`src/rtl/seven_seg_pkg.sv`:
```
// Shared constants and types for the seven-segment scanner.
// Segment patterns are active-low, ordered {g,f,e,d,c,b,a}.
package seven_seg_pkg;

    typedef enum logic {
        DRIVE = 1'b0,
        BLANK = 1'b1
    } phase_t;

    localparam logic [6:0] SEG_OFF = 7'h7F;

    localparam logic [6:0] SEG_0 = 7'b1000000;
    localparam logic [6:0] SEG_1 = 7'b1111001;
    localparam logic [6:0] SEG_2 = 7'b0100100;
    localparam logic [6:0] SEG_3 = 7'b0110000;
    localparam logic [6:0] SEG_4 = 7'b0011001;
    localparam logic [6:0] SEG_5 = 7'b0010010;
    localparam logic [6:0] SEG_6 = 7'b0000010;
    localparam logic [6:0] SEG_7 = 7'b1111000;
    localparam logic [6:0] SEG_8 = 7'b0000000;
    localparam logic [6:0] SEG_9 = 7'b0010000;
    localparam logic [6:0] SEG_A = 7'b0001000;
    localparam logic [6:0] SEG_B = 7'b0000011;
    localparam logic [6:0] SEG_C = 7'b1000110;
    localparam logic [6:0] SEG_D = 7'b0100001;
    localparam logic [6:0] SEG_E = 7'b0000110;
    localparam logic [6:0] SEG_F = 7'b0001110;

    // Width needed to count up to the largest of three limits, at least 1.
    function automatic int cnt_width(int a, int b, int c);
        int m;
        int w;
        m = a;
        if (b > m) m = b;
        if (c > m) m = c;
        w = $clog2(m);
        return (w < 1) ? 1 : w;
    endfunction

endpackage

```
`src/rtl/hex_to_seven_seg.sv`:
```
// Hex nibble to active-low seven-segment pattern.
// Purely combinational, used on the selected digit.
module hex_to_seven_seg
    import seven_seg_pkg::*;
(
    input  logic [3:0] nibble,
    output logic [6:0] seg
);

    // Table lookup of the glyph for one nibble
    always_comb begin
        seg = SEG_OFF;
        unique case (nibble)
            4'h0: seg = SEG_0;
            4'h1: seg = SEG_1;
            4'h2: seg = SEG_2;
            4'h3: seg = SEG_3;
            4'h4: seg = SEG_4;
            4'h5: seg = SEG_5;
            4'h6: seg = SEG_6;
            4'h7: seg = SEG_7;
            4'h8: seg = SEG_8;
            4'h9: seg = SEG_9;
            4'hA: seg = SEG_A;
            4'hB: seg = SEG_B;
            4'hC: seg = SEG_C;
            4'hD: seg = SEG_D;
            4'hE: seg = SEG_E;
            4'hF: seg = SEG_F;
        endcase
    end

endmodule

```
`src/rtl/seven_seg_scanner.sv`:
```
// Multiplexed common-anode display scanner with per-frame snapshot,
// inter-digit blanking and leading-zero suppression.
module seven_seg_scanner #(
    parameter int NUM_DIGITS   = 4,
    parameter int DWELL_CYCLES = 3,
    parameter int BLANK_CYCLES = 1
) (
    input  logic                    clock,
    input  logic                    reset,
    input  logic [4*NUM_DIGITS-1:0] value,
    input  logic [NUM_DIGITS-1:0]   dp_in,
    input  logic [NUM_DIGITS-1:0]   digit_en,
    input  logic                    lz_suppress,
    output logic [NUM_DIGITS-1:0]   an,
    output logic [6:0]              seg,
    output logic                    dp,
    output logic                    frame_start
);

    import seven_seg_pkg::*;

    localparam int CW = cnt_width(NUM_DIGITS, DWELL_CYCLES, BLANK_CYCLES);
    localparam logic [CW-1:0] DW_LAST  = CW'(DWELL_CYCLES - 1);
    localparam logic [CW-1:0] BL_LAST  = CW'((BLANK_CYCLES > 0) ? BLANK_CYCLES - 1 : 0);
    localparam logic [CW-1:0] IDX_LAST = CW'(NUM_DIGITS - 1);

    phase_t          phase;
    logic [CW-1:0]   idx;
    logic [CW-1:0]   cnt;
    logic            run;

    logic [4*NUM_DIGITS-1:0] snap_val;
    logic [NUM_DIGITS-1:0]   snap_dp;
    logic [NUM_DIGITS-1:0]   snap_en;
    logic                    snap_lz;

    phase_t          nxt_phase;
    logic [CW-1:0]   nxt_idx;
    logic [CW-1:0]   nxt_cnt;
    logic [CW-1:0]   adv_idx;
    logic            frame_edge;

    logic [4*NUM_DIGITS-1:0] f_val;
    logic [NUM_DIGITS-1:0]   f_dp;
    logic [NUM_DIGITS-1:0]   f_en;
    logic                    f_lz;
    logic [NUM_DIGITS-1:0]   sup;
    logic [3:0]              nib;
    logic [6:0]              dec_seg;
    logic                    visible;

    assign adv_idx = (idx == IDX_LAST) ? '0 : idx + 1'b1;

    // Phase/dwell sequencing; the first edge out of reset starts digit 0
    always_comb begin
        nxt_phase = phase;
        nxt_idx   = idx;
        nxt_cnt   = cnt;
        unique case (1'b1)
            !run: begin
                nxt_phase = DRIVE;
                nxt_idx   = '0;
                nxt_cnt   = '0;
            end
            run && phase == DRIVE: begin
                if (cnt == DW_LAST) begin
                    nxt_cnt = '0;
                    if (BLANK_CYCLES == 0) nxt_idx = adv_idx;
                    else nxt_phase = BLANK;
                end else begin
                    nxt_cnt = cnt + 1'b1;
                end
            end
            run && phase == BLANK: begin
                if (cnt == BL_LAST) begin
                    nxt_cnt   = '0;
                    nxt_phase = DRIVE;
                    nxt_idx   = adv_idx;
                end else begin
                    nxt_cnt = cnt + 1'b1;
                end
            end
        endcase
    end

    assign frame_edge = (nxt_phase == DRIVE) && (nxt_idx == '0) && (nxt_cnt == '0);

    // On the frame edge the decode must already see the new snapshot
    assign f_val = frame_edge ? value       : snap_val;
    assign f_dp  = frame_edge ? dp_in       : snap_dp;
    assign f_en  = frame_edge ? digit_en    : snap_en;
    assign f_lz  = frame_edge ? lz_suppress : snap_lz;

    // A digit is a leading zero if it and every digit above it are zero
    always_comb begin
        logic all_zero;
        all_zero = 1'b1;
        sup      = '0;
        for (int i = NUM_DIGITS - 1; i >= 0; i--) begin
            all_zero = all_zero & (f_val[4*i +: 4] == 4'h0);
            sup[i]   = f_lz & all_zero & (i != 0);
        end
    end

    assign nib     = f_val[4*nxt_idx +: 4];
    assign visible = (nxt_phase == DRIVE) && f_en[nxt_idx] && !sup[nxt_idx];

    hex_to_seven_seg u_dec (
        .nibble (nib),
        .seg    (dec_seg)
    );

    // Scan state registers
    always_ff @(posedge clock or negedge reset) begin
        if (!reset) begin
            phase <= BLANK;
            idx   <= IDX_LAST;
            cnt   <= '0;
            run   <= 1'b0;
        end else begin
            phase <= nxt_phase;
            idx   <= nxt_idx;
            cnt   <= nxt_cnt;
            run   <= 1'b1;
        end
    end

    // Coherent per-frame capture of the display inputs
    always_ff @(posedge clock or negedge reset) begin
        if (!reset) begin
            snap_val <= '0;
            snap_dp  <= '0;
            snap_en  <= '0;
            snap_lz  <= 1'b0;
        end else if (frame_edge) begin
            snap_val <= value;
            snap_dp  <= dp_in;
            snap_en  <= digit_en;
            snap_lz  <= lz_suppress;
        end
    end

    // Registered display outputs for the upcoming cycle
    always_ff @(posedge clock or negedge reset) begin
        if (!reset) begin
            an          <= '1;
            seg         <= SEG_OFF;
            dp          <= 1'b1;
            frame_start <= 1'b0;
        end else begin
            frame_start <= frame_edge;
            if (visible) begin
                an  <= ~(NUM_DIGITS'(1) << nxt_idx);
                seg <= dec_seg;
                dp  <= ~f_dp[nxt_idx];
            end else begin
                an  <= '1;
                seg <= SEG_OFF;
                dp  <= 1'b1;
            end
        end
    end

endmodule
```
`config.mk`:
```
export PLATFORM = asap7
export DESIGN_NAME = seven_seg_scanner
export DESIGN_NICKNAME = d
export VERILOG_FILES = /design/src/rtl/seven_seg_pkg.sv /design/src/rtl/hex_to_seven_seg.sv /design/src/rtl/seven_seg_scanner.sv
export SDC_FILE = /design/constraint.sdc
export NUM_CORES = 1
export LEC_CHECK = 0
export ABC_CLOCK_PERIOD_IN_PS = 659
export BUFFER_PORTS_ARGS = -buffer_cell BUFx2_ASAP7_75t_R
export CAP_MARGIN = 5
export CORE_MARGIN = 3
export CORE_UTILIZATION = 56
export CORNER = WC
export DETAILED_ROUTE_END_ITERATION = 6
export PLACE_DENSITY_LB_ADDON = 0.1
export SLEW_MARGIN = 10
export SYNTH_ARGS = -nofsm -noshare
export SYNTH_HDL_FRONTEND = slang
export SYNTH_SLANG_ARGS = --single-unit
```
`constraint.sdc`:
```
# times in ps, capacitances in fF
create_clock -name clock -period 659 [get_ports clock]
set_clock_uncertainty 10 [all_clocks]
set_input_delay 98.85 -clock clock [delete_from_list [all_inputs] [get_ports clock]]
set_output_delay 98.85 -clock clock [all_outputs]
set_load 1 [all_outputs]
```
==> results of run 1 <==
cells by family (layout without fill, tap and decap cells):
| kind of cell | count (synthesis) | after routing | synth area share [%] |
|---|---|---|---|
| DFF | 44 | 44 | 47.0 |
| AOI/OAI and AO/OA | 59 | 59 | 20.3 |
| buffers and inverters | 63 | 102 | 10.6 |
| adders and majority gates | 1 | 1 | 0.370 |
| and+or+nand+nor | 82 | 82 | 21.2 |
| xor gates and xnor gates | 1 | 1 | 0.452 |
| other | 1 | 45 | 0.123 |
layer usage:
metal  vias up  part of all wire [%]  track usage (%)
M1         967                     -                -
M2        1399                    34             9.39
M3         180                    46             8.69
M4          37                    15             2.77
M5           0                   4.6             1.75
M6           0                     0                0
M7           -                     0                0
area by class of cell:
class,instances,area share [%]
Inverter,43,4.68
Multi-Input combinational cell,143,36.0
Timing Repair Buffer,51,9.22
Tie cell,45,4.64
Sequential cell,44,39.4
Clock buffer,8,2.24
Tap cell,56,3.85
timing repair:
item,in CTS,in global routing
hold buffers,0,0
hold endpoints to repair,0,0
gates resized for setup,0,7
setup endpoints to repair,0,6
cell usage after synthesis (2+ instances only):
library cell / n / area share, %
DFFASRHQNx1_ASAP7_75t_R: 44 / 47
INVx1_ASAP7_75t_R: 38 / 4.7
OA21x2_ASAP7_75t_R: 21 / 6.0
NAND2x1_ASAP7_75t_R: 20 / 4.9
BUFx2_ASAP7_75t_R: 14 / 2.9
AND3x1_ASAP7_75t_R: 12 / 3.0
OR4x1_ASAP7_75t_R: 12 / 3.5
OR3x1_ASAP7_75t_R: 10 / 2.5
AND2x2_ASAP7_75t_R: 9 / 2.2
AO21x1_ASAP7_75t_R: 9 / 2.2
NOR2x1_ASAP7_75t_R: 7 / 1.7
OA211x2_ASAP7_75t_R: 7 / 2.3
AO221x1_ASAP7_75t_R: 5 / 2.1
AND4x1_ASAP7_75t_R: 4 / 1.2
AOI22x1_ASAP7_75t_R: 4 / 1.6
BUFx6f_ASAP7_75t_R: 4 / 1.6
INVx2_ASAP7_75t_R: 4 / 0.66
OR2x2_ASAP7_75t_R: 3 / 0.74
AND5x1_ASAP7_75t_R: 2 / 0.66
AOI211x1_ASAP7_75t_R: 2 / 0.99
AOI221x1_ASAP7_75t_R: 2 / 1.2
BUFx3_ASAP7_75t_R: 2 / 0.49
OA22x2_ASAP7_75t_R: 2 / 0.82
placed cells by master (no fill, tap or decap), types with 9 or more instances in the layout:
cell                     count
AO21x1_ASAP7_75t_R           9
NAND2x1_ASAP7_75t_R         20
OR4x1_ASAP7_75t_R           12
OR3x1_ASAP7_75t_R           10
AND3x1_ASAP7_75t_R          12
AND2x2_ASAP7_75t_R           9
INVx1_ASAP7_75t_R           37
TIEHIx1_ASAP7_75t_R         45
BUFx2_ASAP7_75t_R           55
OA21x2_ASAP7_75t_R          21
DFFASRHQNx1_ASAP7_75t_R     44
critical path, stage by stage (launching register included):
cell	delay (ps)
DFFASRHQNx1_ASAP7_75t_R	125
OR2x2_ASAP7_75t_R	53
OR3x2_ASAP7_75t_R	58
AND3x4_ASAP7_75t_R	61
BUFx12f_ASAP7_75t_R	42
OA211x2_ASAP7_75t_R	49
AO221x1_ASAP7_75t_R	63
OR2x2_ASAP7_75t_R	51
OA211x2_ASAP7_75t_R	62
OR4x1_ASAP7_75t_R	59
worst max path at each step:
stage / endpoint / slack (ps)
4_1_cts: seg[5]$_DFF_PN1_ / 2
3_3_place_gp: seg[5]$_DFF_PN1_ / 23
2_1_floorplan: seg[0]$_DFF_PN1_ / 43
3_5_place_dp: seg[5]$_DFF_PN1_ / 13
6_report: seg[0]$_DFF_PN1_ / 14
5_1_grt: seg[0]$_DFF_PN1_ / 8
power breakdown:
group | internal [mW] | total, mW | switching (mW)
registers | 0.0640 | 0.0687 | 0.00459
logic | 0.0268 | 0.0565 | 0.0295
clock network | 0.0201 | 0.0394 | 0.0193
metrics by stage:
step	cells	total power, mW
floorplan	295	0.114
global placement	382	0.125
detailed placement	382	0.126
CTS	390	0.164
global route	390	0.170
finish	390	0.165
flip-flops by register name (all words and copies together), names as in the netlist:
register and flops:
an 4, cnt 2, dp 1, frame_start 1
idx 2, phase 1, run 1, seg 7
snap_dp 4, snap_en 4, snap_lz 1, snap_val 16
==> run summary, run 1 <==
The flow ran to the end, and the final reports show no timing, DRC or antenna violations. In this run the number of H-tree levels came out at 2. In this run the critical register-to-register path is launched from phase$_DFF_PN1_. The post-synth design cell area came out at 35.5 um2. The row count came out at 28. The maximum root-to-sink buffer count came out at 2. The sequential element share of the synthesized area is between 40% and 50%. The number of slew-limit violations in the final report is 0. The post-CTS setup buffer count is 0.

The global placement routability congestion came out at 0.582. The core occupancy in the finished layout is a little under three quarters. The worst setup path is launched from a flop. The first detailed-routing pass ran for 4 iterations. The power density normalized to cell area is between 3000 and 4000 nW/um2. The aggregate global routing overflow came out at 0.

The area of the core is between 50 and 60 um2. Among all flip-flop cells after synthesis, the most frequent one is DFFASRHQNx1_ASAP7_75t_R. Data on the critical path arrives at its endpoint at slightly above 700 ps.

At the pin with the least slew margin, the transition time is about 200 ps. Relative to the synthesized area, the layout overhead comes to 19.4%. The cell count of the worst reg-to-reg path came out at 9. The normalized max-slew margin is 36.7%. The HPWL after detailed placement is 600 um.

The M2 wire length came out at 253 um. Setup repair after global routing left no endpoint under its margin. The count of port buffers added during placement is 39.

The clock slew seen by the registers of the worst setup and hold paths came out at 64 ps. The number of ports placed on the die boundary came out at 40. Tracing the worst setup path back leads to its startpoint at phase$_DFF_PN1_. The antenna cell count is 0. The maximum VDD drop came out at 0.00115 V. The number of warnings printed during yosys synthesis came out at 1. The DRC violation count after routing came out at 0. By startpoint and endpoint, the worst setup path is classified as flop to flop. The minimum setup slack after placement came out at roughly 13 ps. At the worst endpoint, the required time is 725 ps. Dividing the detail-routed wire length by the instance count gives a little under 2 um. The highest attainable clock frequency is 1550 MHz. TritonCTS built the clock tree. The multi-input combinational cells in the finished layout cover a total of 15.3 um2. The number of violations reported at the end of detailed-routing iteration 0 is 59.

The register-to-register setup slack is 14 ps. The global-route wire length before repair is 1170 um. The die is 14.0 um wide. Once routing completed, OpenROAD measured the worst setup slack at 14.1 ps. Detailed routing inserted a total of 2583 vias. The smallest hold slack came out at 29.0 ps. The endpoint identified for the worst register-to-register timing path is seg[0]$_DFF_PN1_.

The path class of the tightest hold or removal check is input pin to asynchronous set/reset pin. The area of placed instances is slightly above 40 um2. In the synthesized netlist the async set-or-reset flop fraction comes to 100%. The full die area came out at ~190 um2. The clock tree root driver cell is BUFx2_ASAP7_75t_R. The synthesized area divided by synthesized cell count is roughly 0.14 um2. The sum of M3 wire segment lengths after detailed routing came out at 350 um. The number of synthesized register bits is 44. The total routing resource utilization after global routing came out at 4.61%. The routed length on M4 is 114 um. The final-report hold violation count came to 0. The summed negative setup slack over all endpoints came out at 0 ps. The finished cells cover around 42 um2. The count of distinct cell types in the synthesized netlist came out at 37. The net total in the final layout is 360. Entering global routing, the biggest net connects 26 pins. The post-route fraction of the period consumed by the critical path is about 100%.

In this run the remaining antenna-violating nets after routing total 0. The number of buffers added by the clock tree synthesis step is 5. The sort of element at the end of the critical path is a flop.

Max-cap violations in this run came to 0. The post-detailed-route via-to-cell ratio came out at 6.62. The clock latency on the worst-skew pair came out at roughly 83 ps. The via count of the first global-routing pass came to about 2300. The wire length after detailed routing came out at 753 um.

The synthesized instance count is 251. The leakage power total came out at roughly 380 nW. The floorplan die height came out at 14.0 um. The highest net fanout along the worst path came out at 19. The flip-flop and latch area came out at ~17 um2. Setup violations remaining at the end of the flow were counted as 0.

The clock net in this run drives a total of 44 sinks. The initial standard-cell utilization of the core is 59.5%. The final-layout fill cell count came out at 333.

Cells with a size suffix above 1 make up 35.0% of the layout. The post-layout minimum cycle time came out at 645 ps.
No activity file was read; power rests on OpenSTA's default activity.
==> run 2: changes to the inputs <==
--- a/config.mk
+++ b/config.mk
@@ -6,14 +6,13 @@
 export NUM_CORES = 1
 export LEC_CHECK = 0
 export ABC_CLOCK_PERIOD_IN_PS = 659
-export BUFFER_PORTS_ARGS = -buffer_cell BUFx2_ASAP7_75t_R
+export BUFFER_PORTS_ARGS = -buffer_cell BUFx4_ASAP7_75t_R
 export CAP_MARGIN = 5
 export CORE_MARGIN = 3
 export CORE_UTILIZATION = 56
 export CORNER = WC
 export DETAILED_ROUTE_END_ITERATION = 6
 export PLACE_DENSITY_LB_ADDON = 0.1
-export SLEW_MARGIN = 10
 export SYNTH_ARGS = -nofsm -noshare
 export SYNTH_HDL_FRONTEND = slang
 export SYNTH_SLANG_ARGS = --single-unit
==> run 2 against run 1 <==
Compared with the run above:
- global-route usage shrank 0.085 points
- final area rose by 1.1%
- largest cell class unchanged
- clock power decreased by 21%
- critical path type unchanged
- utilization rose by 0.76 points
- sequential share of layout area shrank 0.42 points
- via count is 0.93% lower
- critical endpoint is now seg[5]$_DFF_PN1_
- combinational power is 3% higher
- flip-flop and latch count did not move
==> run summary, run 2 (same netlist as run 1, synthesis figures left out) <==
The floorplan die height was 14.0 um (unchanged). The number of nets with antenna violations after detailed routing is 0 (unchanged). The count of port buffers added during placement came out at 39 (unchanged). The die extent in x came to 14.0 um (unchanged). The start-to-end type of the worst setup path is flop to flop (unchanged). The full die area is 195 um2 (unchanged). The aggregate global routing overflow came out at 0 (unchanged).

The worst-path cell with the longest stage delay is DFFASRHQNx1_ASAP7_75t_R (unchanged). The number of ports placed on the die boundary came out at 40 (unchanged). The number of iterations in the first detailed-routing pass is 4 (unchanged). The kind of cell adding the most delay to the critical path is simple AND/OR/NAND/NOR gates (unchanged). The clock latency on the worst-skew pair came out at 82 ps (was 83 ps). The kind of start point of the critical path is a flop (unchanged).

The number of violations reported at the end of detailed-routing iteration 0 was 81 (was 59). The sort of element at the end of the critical path is a flop (unchanged). The cell internal power dissipation is 106 uW (was 111 uW). The area overhead of the layout relative to synthesis is 20.7% (was 19.4%). The net total in the final layout came to 359 (was 360). The antenna cell count came out at 0 (unchanged). The measured slew at the worst slew-check pin was 171 ps (was 203 ps).

The largest incremental delay on the critical path came to 135 ps (was 125 ps). The capture instance of the worst register-to-register path was seg[5]$_DFF_PN1_ (was seg[0]$_DFF_PN1_). The highest attainable clock frequency came to 1550 MHz (about the same). The number of slew-limit violations in the final report is 0 (unchanged). The initial standard-cell utilization of the core is 59.5% (unchanged). The clock slew seen by the registers of the worst setup and hold paths came to 61 ps (was 64 ps). The number of setup violations in the final report was 0 (unchanged). Result of the run: finished clean (unchanged).

The maximum VDD drop came out at 0.000931 V (was 0.00115 V). The flip-flop count of the largest register, all copies and words added came out at 16 (unchanged). The power share of the clock group is 19.7% (was 23.9%). The cell count of the worst reg-to-reg path is 9 (unchanged). The post-detailed-route via-to-cell ratio is 6.58 (was 6.62).

The final-layout fill cell count is 325 (was 333). Registers with the highest flip-flop counts: snap_val: 16 flops, seg: 7 flops (unchanged). The switching power as a share of total power came out at 32.8% (was 32.4%). The global placement routability congestion is 0.563 (was 0.582). The commonest non-fill, non-tap cell in the layout is TIEHIx1_ASAP7_75t_R (was BUFx2_ASAP7_75t_R).

The most common cell type on the critical path is NOR2x1_ASAP7_75t_R. The total routing resource utilization after global routing is 4.53% (was 4.61%). The flip-flop and latch area is 16.7 um2 (unchanged). Unrepaired setup endpoints after global routing: false (unchanged). The number of buffers inserted by hold repair at cts came out at 0 (unchanged). The most flop-heavy register is snap_val (unchanged). The H-tree depth reported by CTS came out at 2 (unchanged). The buffering stage count on the worst path with inverters included was 1 (unchanged).

The core occupancy in the finished layout came to 71.9% (was 71.1%). Leading cell types in the layout, fill and taps excluded: TIEHIx1_ASAP7_75t_R (45), DFFASRHQNx1_ASAP7_75t_R (44), BUFx4_ASAP7_75t_R (39), INVx1_ASAP7_75t_R (38), OA21x2_ASAP7_75t_R (21) (was BUFx2_ASAP7_75t_R (55), TIEHIx1_ASAP7_75t_R (45), DFFASRHQNx1_ASAP7_75t_R (44), INVx1_ASAP7_75t_R (37), OA21x2_ASAP7_75t_R (21)). The maximum root-to-sink buffer count came out at 2 (unchanged).

The wire length after detailed routing came out at 728 um (was 753 um). The switching power of the nets is 51.9 uW (was 53.4 uW). The launch point of the worst reg-to-reg path is cnt[0]$_DFF_PN0_ (was phase$_DFF_PN1_). The final-report hold violation count is 0 (unchanged). The detailed-placement wirelength estimate came out at 581 um (was 600 um).

The leakage power total is 398 nW (was 383 nW). The global-route wire length before repair is 1140 um (was 1170 um). The post-layout minimum cycle time came out at 643 ps (was 645 ps). The fraction of power consumed by combinational cells came out at 36.9% (was 34.3%). The highest net fanout along the worst path came to 8 (was 19). The via count is 2559 (was 2583). The worst hold-check path type is input pin to asynchronous set/reset pin (unchanged). The CTS tree is done (unchanged).

The row count came out at 28 (unchanged). The post-route fraction of the period consumed by the critical path came out at 97.6% (was 97.9%). The number of buffers added by the clock tree synthesis step is 5 (unchanged). The normalized max-slew margin came to 46.4% (was 36.7%). The DRC violation count after routing was 0 (unchanged). The register-to-register setup slack came out at 16 ps (was 14 ps). The via count of the first global-routing pass is 2291 (was 2307). The minimum setup slack in the final design is 15.7 ps (was 14.1 ps). The area occupied by multi-input gates is 15.0 um2 (was 15.3 um2). The share of post-route cells with drive strength above 1 is 33.6% (was 35.0%). The minimum setup slack after placement came out at 5.84 ps (was 13.1 ps). The arrival time of data at the critical path endpoint came out at 688 ps (was 711 ps). The summed negative setup slack over all endpoints came out at 0 ps (unchanged). The beginning of the critical path is cnt[0]$_DFF_PN0_ (was phase$_DFF_PN1_). The register share of total power came to 43.4% (was 41.7%). Cells traversed along the worst timing path: AND2x2, AND3x1, OR3x1, INVx2, NOR2x1, AO221x1, NOR2x1, MAJx2, AO211x2 (was OR2x2, OR3x2, AND3x4, BUFx12f, OA211x2, AO221x1, OR2x2, OA211x2, OR4x1). The number of violations of the max-capacitance limit came to 0 (unchanged).

The area of the core came to 59.6 um2 (unchanged). The required time of the worst setup path is 704 ps (was 725 ps). The final routed wire length divided by cell count is 1.87 um (was 1.93 um). The pin count of the biggest net entering global routing is 45 (was 26). The total number of clock tree sinks is 44 (unchanged). The clock tree root driver cell is BUFx2_ASAP7_75t_R (unchanged).

The power density normalized to cell area is 3690 nW/um2 (was 3880 nW/um2).
[run 2: what timing repair did]
action | CTS | global route
resized for setup | 1 | 0
setup buffers | 0 | 1
setup endpoints to repair | 1 | 2
[run 2: final cells by class]
class                           instances  area share (%)
Inverter                               43            4.59
Timing Repair Buffer                   50            11.4
Sequential cell                        44            38.9
Multi-Input combinational cell        143            35.1
Tie cell                               45            4.59
Tap cell                               56            3.81
Clock buffer                            8            1.60
[run 2: worst max-delay path by stage]
stage / endpoint / slack [ps] / cells past startpoint
after floorplan: seg[0]$_DFF_PN1_ / 43 / 10
after global placement: seg[5]$_DFF_PN1_ / 19 / 9
after detailed placement: seg[5]$_DFF_PN1_ / 6 / 9
after CTS: seg[5]$_DFF_PN1_ / 12 / 9
after global routing: seg[5]$_DFF_PN1_ / 2 / 10
final: seg[5]$_DFF_PN1_ / 16 / 9
[run 2: metrics by stage]
step | power [mW] | instances | instance area (um2) | hold WS [ps]
final | 0.158 | 389 | 42.8 | 29.6
after floorplan | 0.114 | 295 | 37.4 | 46.0
after detailed placement | 0.129 | 380 | 42.0 | 90.3
after CTS | 0.158 | 388 | 42.7 | 33.1
after global routing | 0.164 | 389 | 42.8 | 28.5
after global placement | 0.128 | 380 | 42.0 | 89.0
[run 2: metal layers]
layer  routed length, um  part of all wire (%)  GRT usage (%)  up-vias
M1                     -                     -              -      965
M2                   243                    33           9.60     1380
M3                   336                    46           8.30      181
M4                   113                    16           2.57       31
M5                    35                   4.8           1.75        2
M6                     0                     0              0        0
M7                     0                     0              0        -
[run 2: power by group through the flow]
stage | logic [mW] | clock network [mW] | registers [mW]
detailed placement | 0.0581 | 0 | 0.0705
CTS | 0.0582 | 0.0311 | 0.0688
finish | 0.0584 | 0.0311 | 0.0686
global placement | 0.0577 | 0 | 0.0703
floorplan | 0.0443 | 0 | 0.0698
global route | 0.0618 | 0.0332 | 0.0692
==> run 3: changes to the inputs <==
--- a/config.mk
+++ b/config.mk
@@ -8,9 +8,10 @@
 export ABC_CLOCK_PERIOD_IN_PS = 659
 export BUFFER_PORTS_ARGS = -buffer_cell BUFx4_ASAP7_75t_R
 export CAP_MARGIN = 5
-export CORE_MARGIN = 3
+export CORE_MARGIN = 1
 export CORE_UTILIZATION = 56
 export CORNER = WC
+export CTS_BUF_LIST = BUFx8_ASAP7_75t_R
 export DETAILED_ROUTE_END_ITERATION = 6
 export PLACE_DENSITY_LB_ADDON = 0.1
 export SYNTH_ARGS = -nofsm -noshare
==> run 3 against run 2 <==
Compared with the run above:
- flip-flop and latch count unchanged
- sequential power increased by 0.7%
- die area decreased by 49%
- final area increased by 1.1%
- worst hold slack improved by 24 ps
- global-route usage increased by 3.9 points
- critical path depth unchanged
- setup slack improved by 2.8 ps
- clock-buffer cell count decreased by 2
- utilization decreased by 1.7 points
- critical endpoint unchanged
==> run summary, run 3 (same netlist as run 1, synthesis figures left out) <==
The row count came out at 29 (was 28). The net total in the final layout came out at 358 (was 359). The CTS tree is done (unchanged). The final-report hold violation count came out at 0 (unchanged). The post-CTS setup buffer count is 0 (unchanged). The commonest non-fill, non-tap cell in the layout is TIEHIx1_ASAP7_75t_R (unchanged). The area overhead of the layout relative to synthesis came to 22.0% (was 20.7%). The measured slew at the worst slew-check pin is 176 ps (was 171 ps). The register-to-register setup slack is 19 ps (was 16 ps). The flip-flop and latch area was 16.7 um2 (unchanged). The post-detailed-route via-to-cell ratio came out at 6.55 (was 6.58). The number of iterations in the first detailed-routing pass is 4 (unchanged). The most flop-heavy register was snap_val (unchanged).

The H-tree depth reported by CTS came out at 2 (unchanged). The maximum VDD drop is 0.00113 V (was 0.000931 V). The clock slew seen by the registers of the worst setup and hold paths came out at 24 ps (was 61 ps). The required time of the worst setup path is 689 ps (was 704 ps). The total routing resource utilization after global routing came out at 8.39% (was 4.53%). The floorplan die height is 9.96 um (was 14.0 um). The kind of start point of the critical path is a flop (unchanged). Cells traversed along the worst timing path: AND2x2, AND3x1, OR3x1, INVx2, NOR2x1, AO221x1, NOR2x1, MAJx2, AO211x2 (unchanged).

The flip-flop count of the largest register, all copies and words added came out at 16 (unchanged). The pin count of the biggest net entering global routing is 45 (unchanged). The summed negative setup slack over all endpoints came out at 0 ps (unchanged).

The via count is 2555 (was 2559). The area occupied by multi-input gates is 15.0 um2 (unchanged). The number of buffers added by the clock tree synthesis step came out at 5 (unchanged). The post-layout minimum cycle time is 640 ps (was 643 ps).

The via count of the first global-routing pass came to 2337 (was 2291). The leakage power total is 408 nW (was 398 nW). The share of post-route cells with drive strength above 1 came out at 33.4% (was 33.6%).

The number of nets with antenna violations after detailed routing was 0 (unchanged). The number of violations reported at the end of detailed-routing iteration 0 came out at 52 (was 81). The clock latency on the worst-skew pair came out at 68 ps (was 82 ps). The clock tree root driver cell is BUFx8_ASAP7_75t_R (was BUFx2_ASAP7_75t_R). The number of ports placed on the die boundary is 40 (unchanged). The total number of clock tree sinks is 44 (unchanged).

The full die area is 99.2 um2 (was 195 um2). The highest attainable clock frequency is 1560 MHz (was 1550 MHz). The detailed-placement wirelength estimate was 505 um (was 581 um). The largest incremental delay on the critical path is 123 ps (was 135 ps). The worst-path cell with the longest stage delay was DFFASRHQNx1_ASAP7_75t_R (unchanged). The worst hold-check path type is input pin to asynchronous set/reset pin (unchanged). The power density normalized to cell area came out at 3980 nW/um2 (was 3690 nW/um2).

The total power consumption of the routed design came to 172 uW (was 158 uW). The maximum root-to-sink buffer count came to 2 (unchanged). The sort of element at the end of the critical path was a flop (unchanged). The start-to-end type of the worst setup path was flop to flop (unchanged).

Registers with the highest flip-flop counts: snap_val: 16 flops, seg: 7 flops (unchanged). The antenna cell count came out at 0 (unchanged). The post-route fraction of the period consumed by the critical path came out at 97.2% (was 97.6%). The most common cell type on the critical path is NOR2x1_ASAP7_75t_R (unchanged). The number of setup violations in the final report came out at 0 (unchanged). The DRC violation count after routing is 0 (unchanged).

The arrival time of data at the critical path endpoint was 670 ps (was 688 ps). The normalized max-slew margin is 44.9% (was 46.4%). The number of slew-limit violations in the final report is 0 (unchanged). The number of violations of the max-capacitance limit is 0 (unchanged). The global placement routability congestion came out at 0.571 (was 0.563). Leading cell types in the layout, fill and taps excluded: TIEHIx1_ASAP7_75t_R (45), DFFASRHQNx1_ASAP7_75t_R (44), BUFx4_ASAP7_75t_R (39), INVx1_ASAP7_75t_R (38), OA21x2_ASAP7_75t_R (21) (unchanged). The wire length after detailed routing came out at 657 um (was 728 um). The count of port buffers added during placement came out at 39 (unchanged). The final-layout fill cell count came out at 340 (was 325). The initial standard-cell utilization of the core is 57.5% (was 59.5%). Unrepaired setup endpoints after global routing: false (unchanged). The aggregate global routing overflow is 0 (unchanged). The die extent in x is 9.96 um (was 14.0 um). The area of the core came out at 61.7 um2 (was 59.6 um2).

Result of the run: finished clean (unchanged). The final routed wire length divided by cell count is 1.68 um (was 1.87 um). The highest net fanout along the worst path was 8 (unchanged). The global-route wire length before repair came to 1080 um (was 1140 um).
## run 3: changes by cell type in the layout (fill, tap and decap cells not counted)
cell,change
BUFx2_ASAP7_75t_R,-8
BUFx8_ASAP7_75t_R,+5
INVx2_ASAP7_75t_R,+2
## run 3: metrics by stage
stage	util (%)	instance area [um2]	hold slack [ps]	worst slack, ps	instances
3_5_place_dp	68.2	42.1	90.4	18.5	382
2_1_floorplan	-	37.4	46.0	43.4	295
4_1_cts	70.1	43.3	58.2	17.2	390
6_report	70.1	43.3	53.5	18.6	390
3_3_place_gp	68.2	42.1	89.7	28.6	382
5_1_grt	70.1	43.3	56.4	4.88	390
## run 3: final timing paths
path | startpoint | end | cells after the start
max in group asynchronous | reset | idx[1]$_DFF_PN1_ | 1
min in group clock | value[13] | snap_val[13]$_DFF_PN0_ | 3
min reg2reg | snap_dp[0]$_DFF_PN0_ | snap_dp[0]$_DFF_PN0_ | 2
max | cnt[0]$_DFF_PN0_ | seg[5]$_DFF_PN1_ | 9
max reg2reg | cnt[0]$_DFF_PN0_ | seg[5]$_DFF_PN1_ | 9
min | reset | frame_start$_DFF_PN0_ | 1
## run 3: cell type report
class                   count  share of cell area, %
flip-flops and latches     44                   38.5
multi-input cells         143                   34.7
repair buffers             49                   11.1
inverters                  43                   4.55
tie cells                  45                   4.55
well taps                  58                   3.91
clock buffers               6                   2.42
clock inverters             2                  0.269
## run 3: worst max-delay path, delay by kind of cell (launching register included)
family	cells	cell delay (ps)
flops	1	123
simple gates	5	280
buf+inv	1	32
fa+ha+maj	1	59
compound gates	2	106
## run 3: per-layer routing
layer / global-route usage (%) / routed length, um
M7: 0 / 0
M4: 2.83 / 83
M6: 0 / 0
M2: 18.6 / 226
M3: 17.4 / 329
M5: 2.06 / 18
## run 3: what timing repair did
item,4_1_cts,5_1_grt
resized for setup,0,1
endpoints found under the setup margin,0,1
hold endpoints to repair,0,0
hold buffers,0,0
## run 3: power by group
| group | internal [mW] | switching, mW |
|---|---|---|
| logic | 0.0293 | 0.0288 |
| clock network | 0.0248 | 0.0200 |
| registers | 0.0645 | 0.00444 |
| total | 0.119 | 0.0533 |
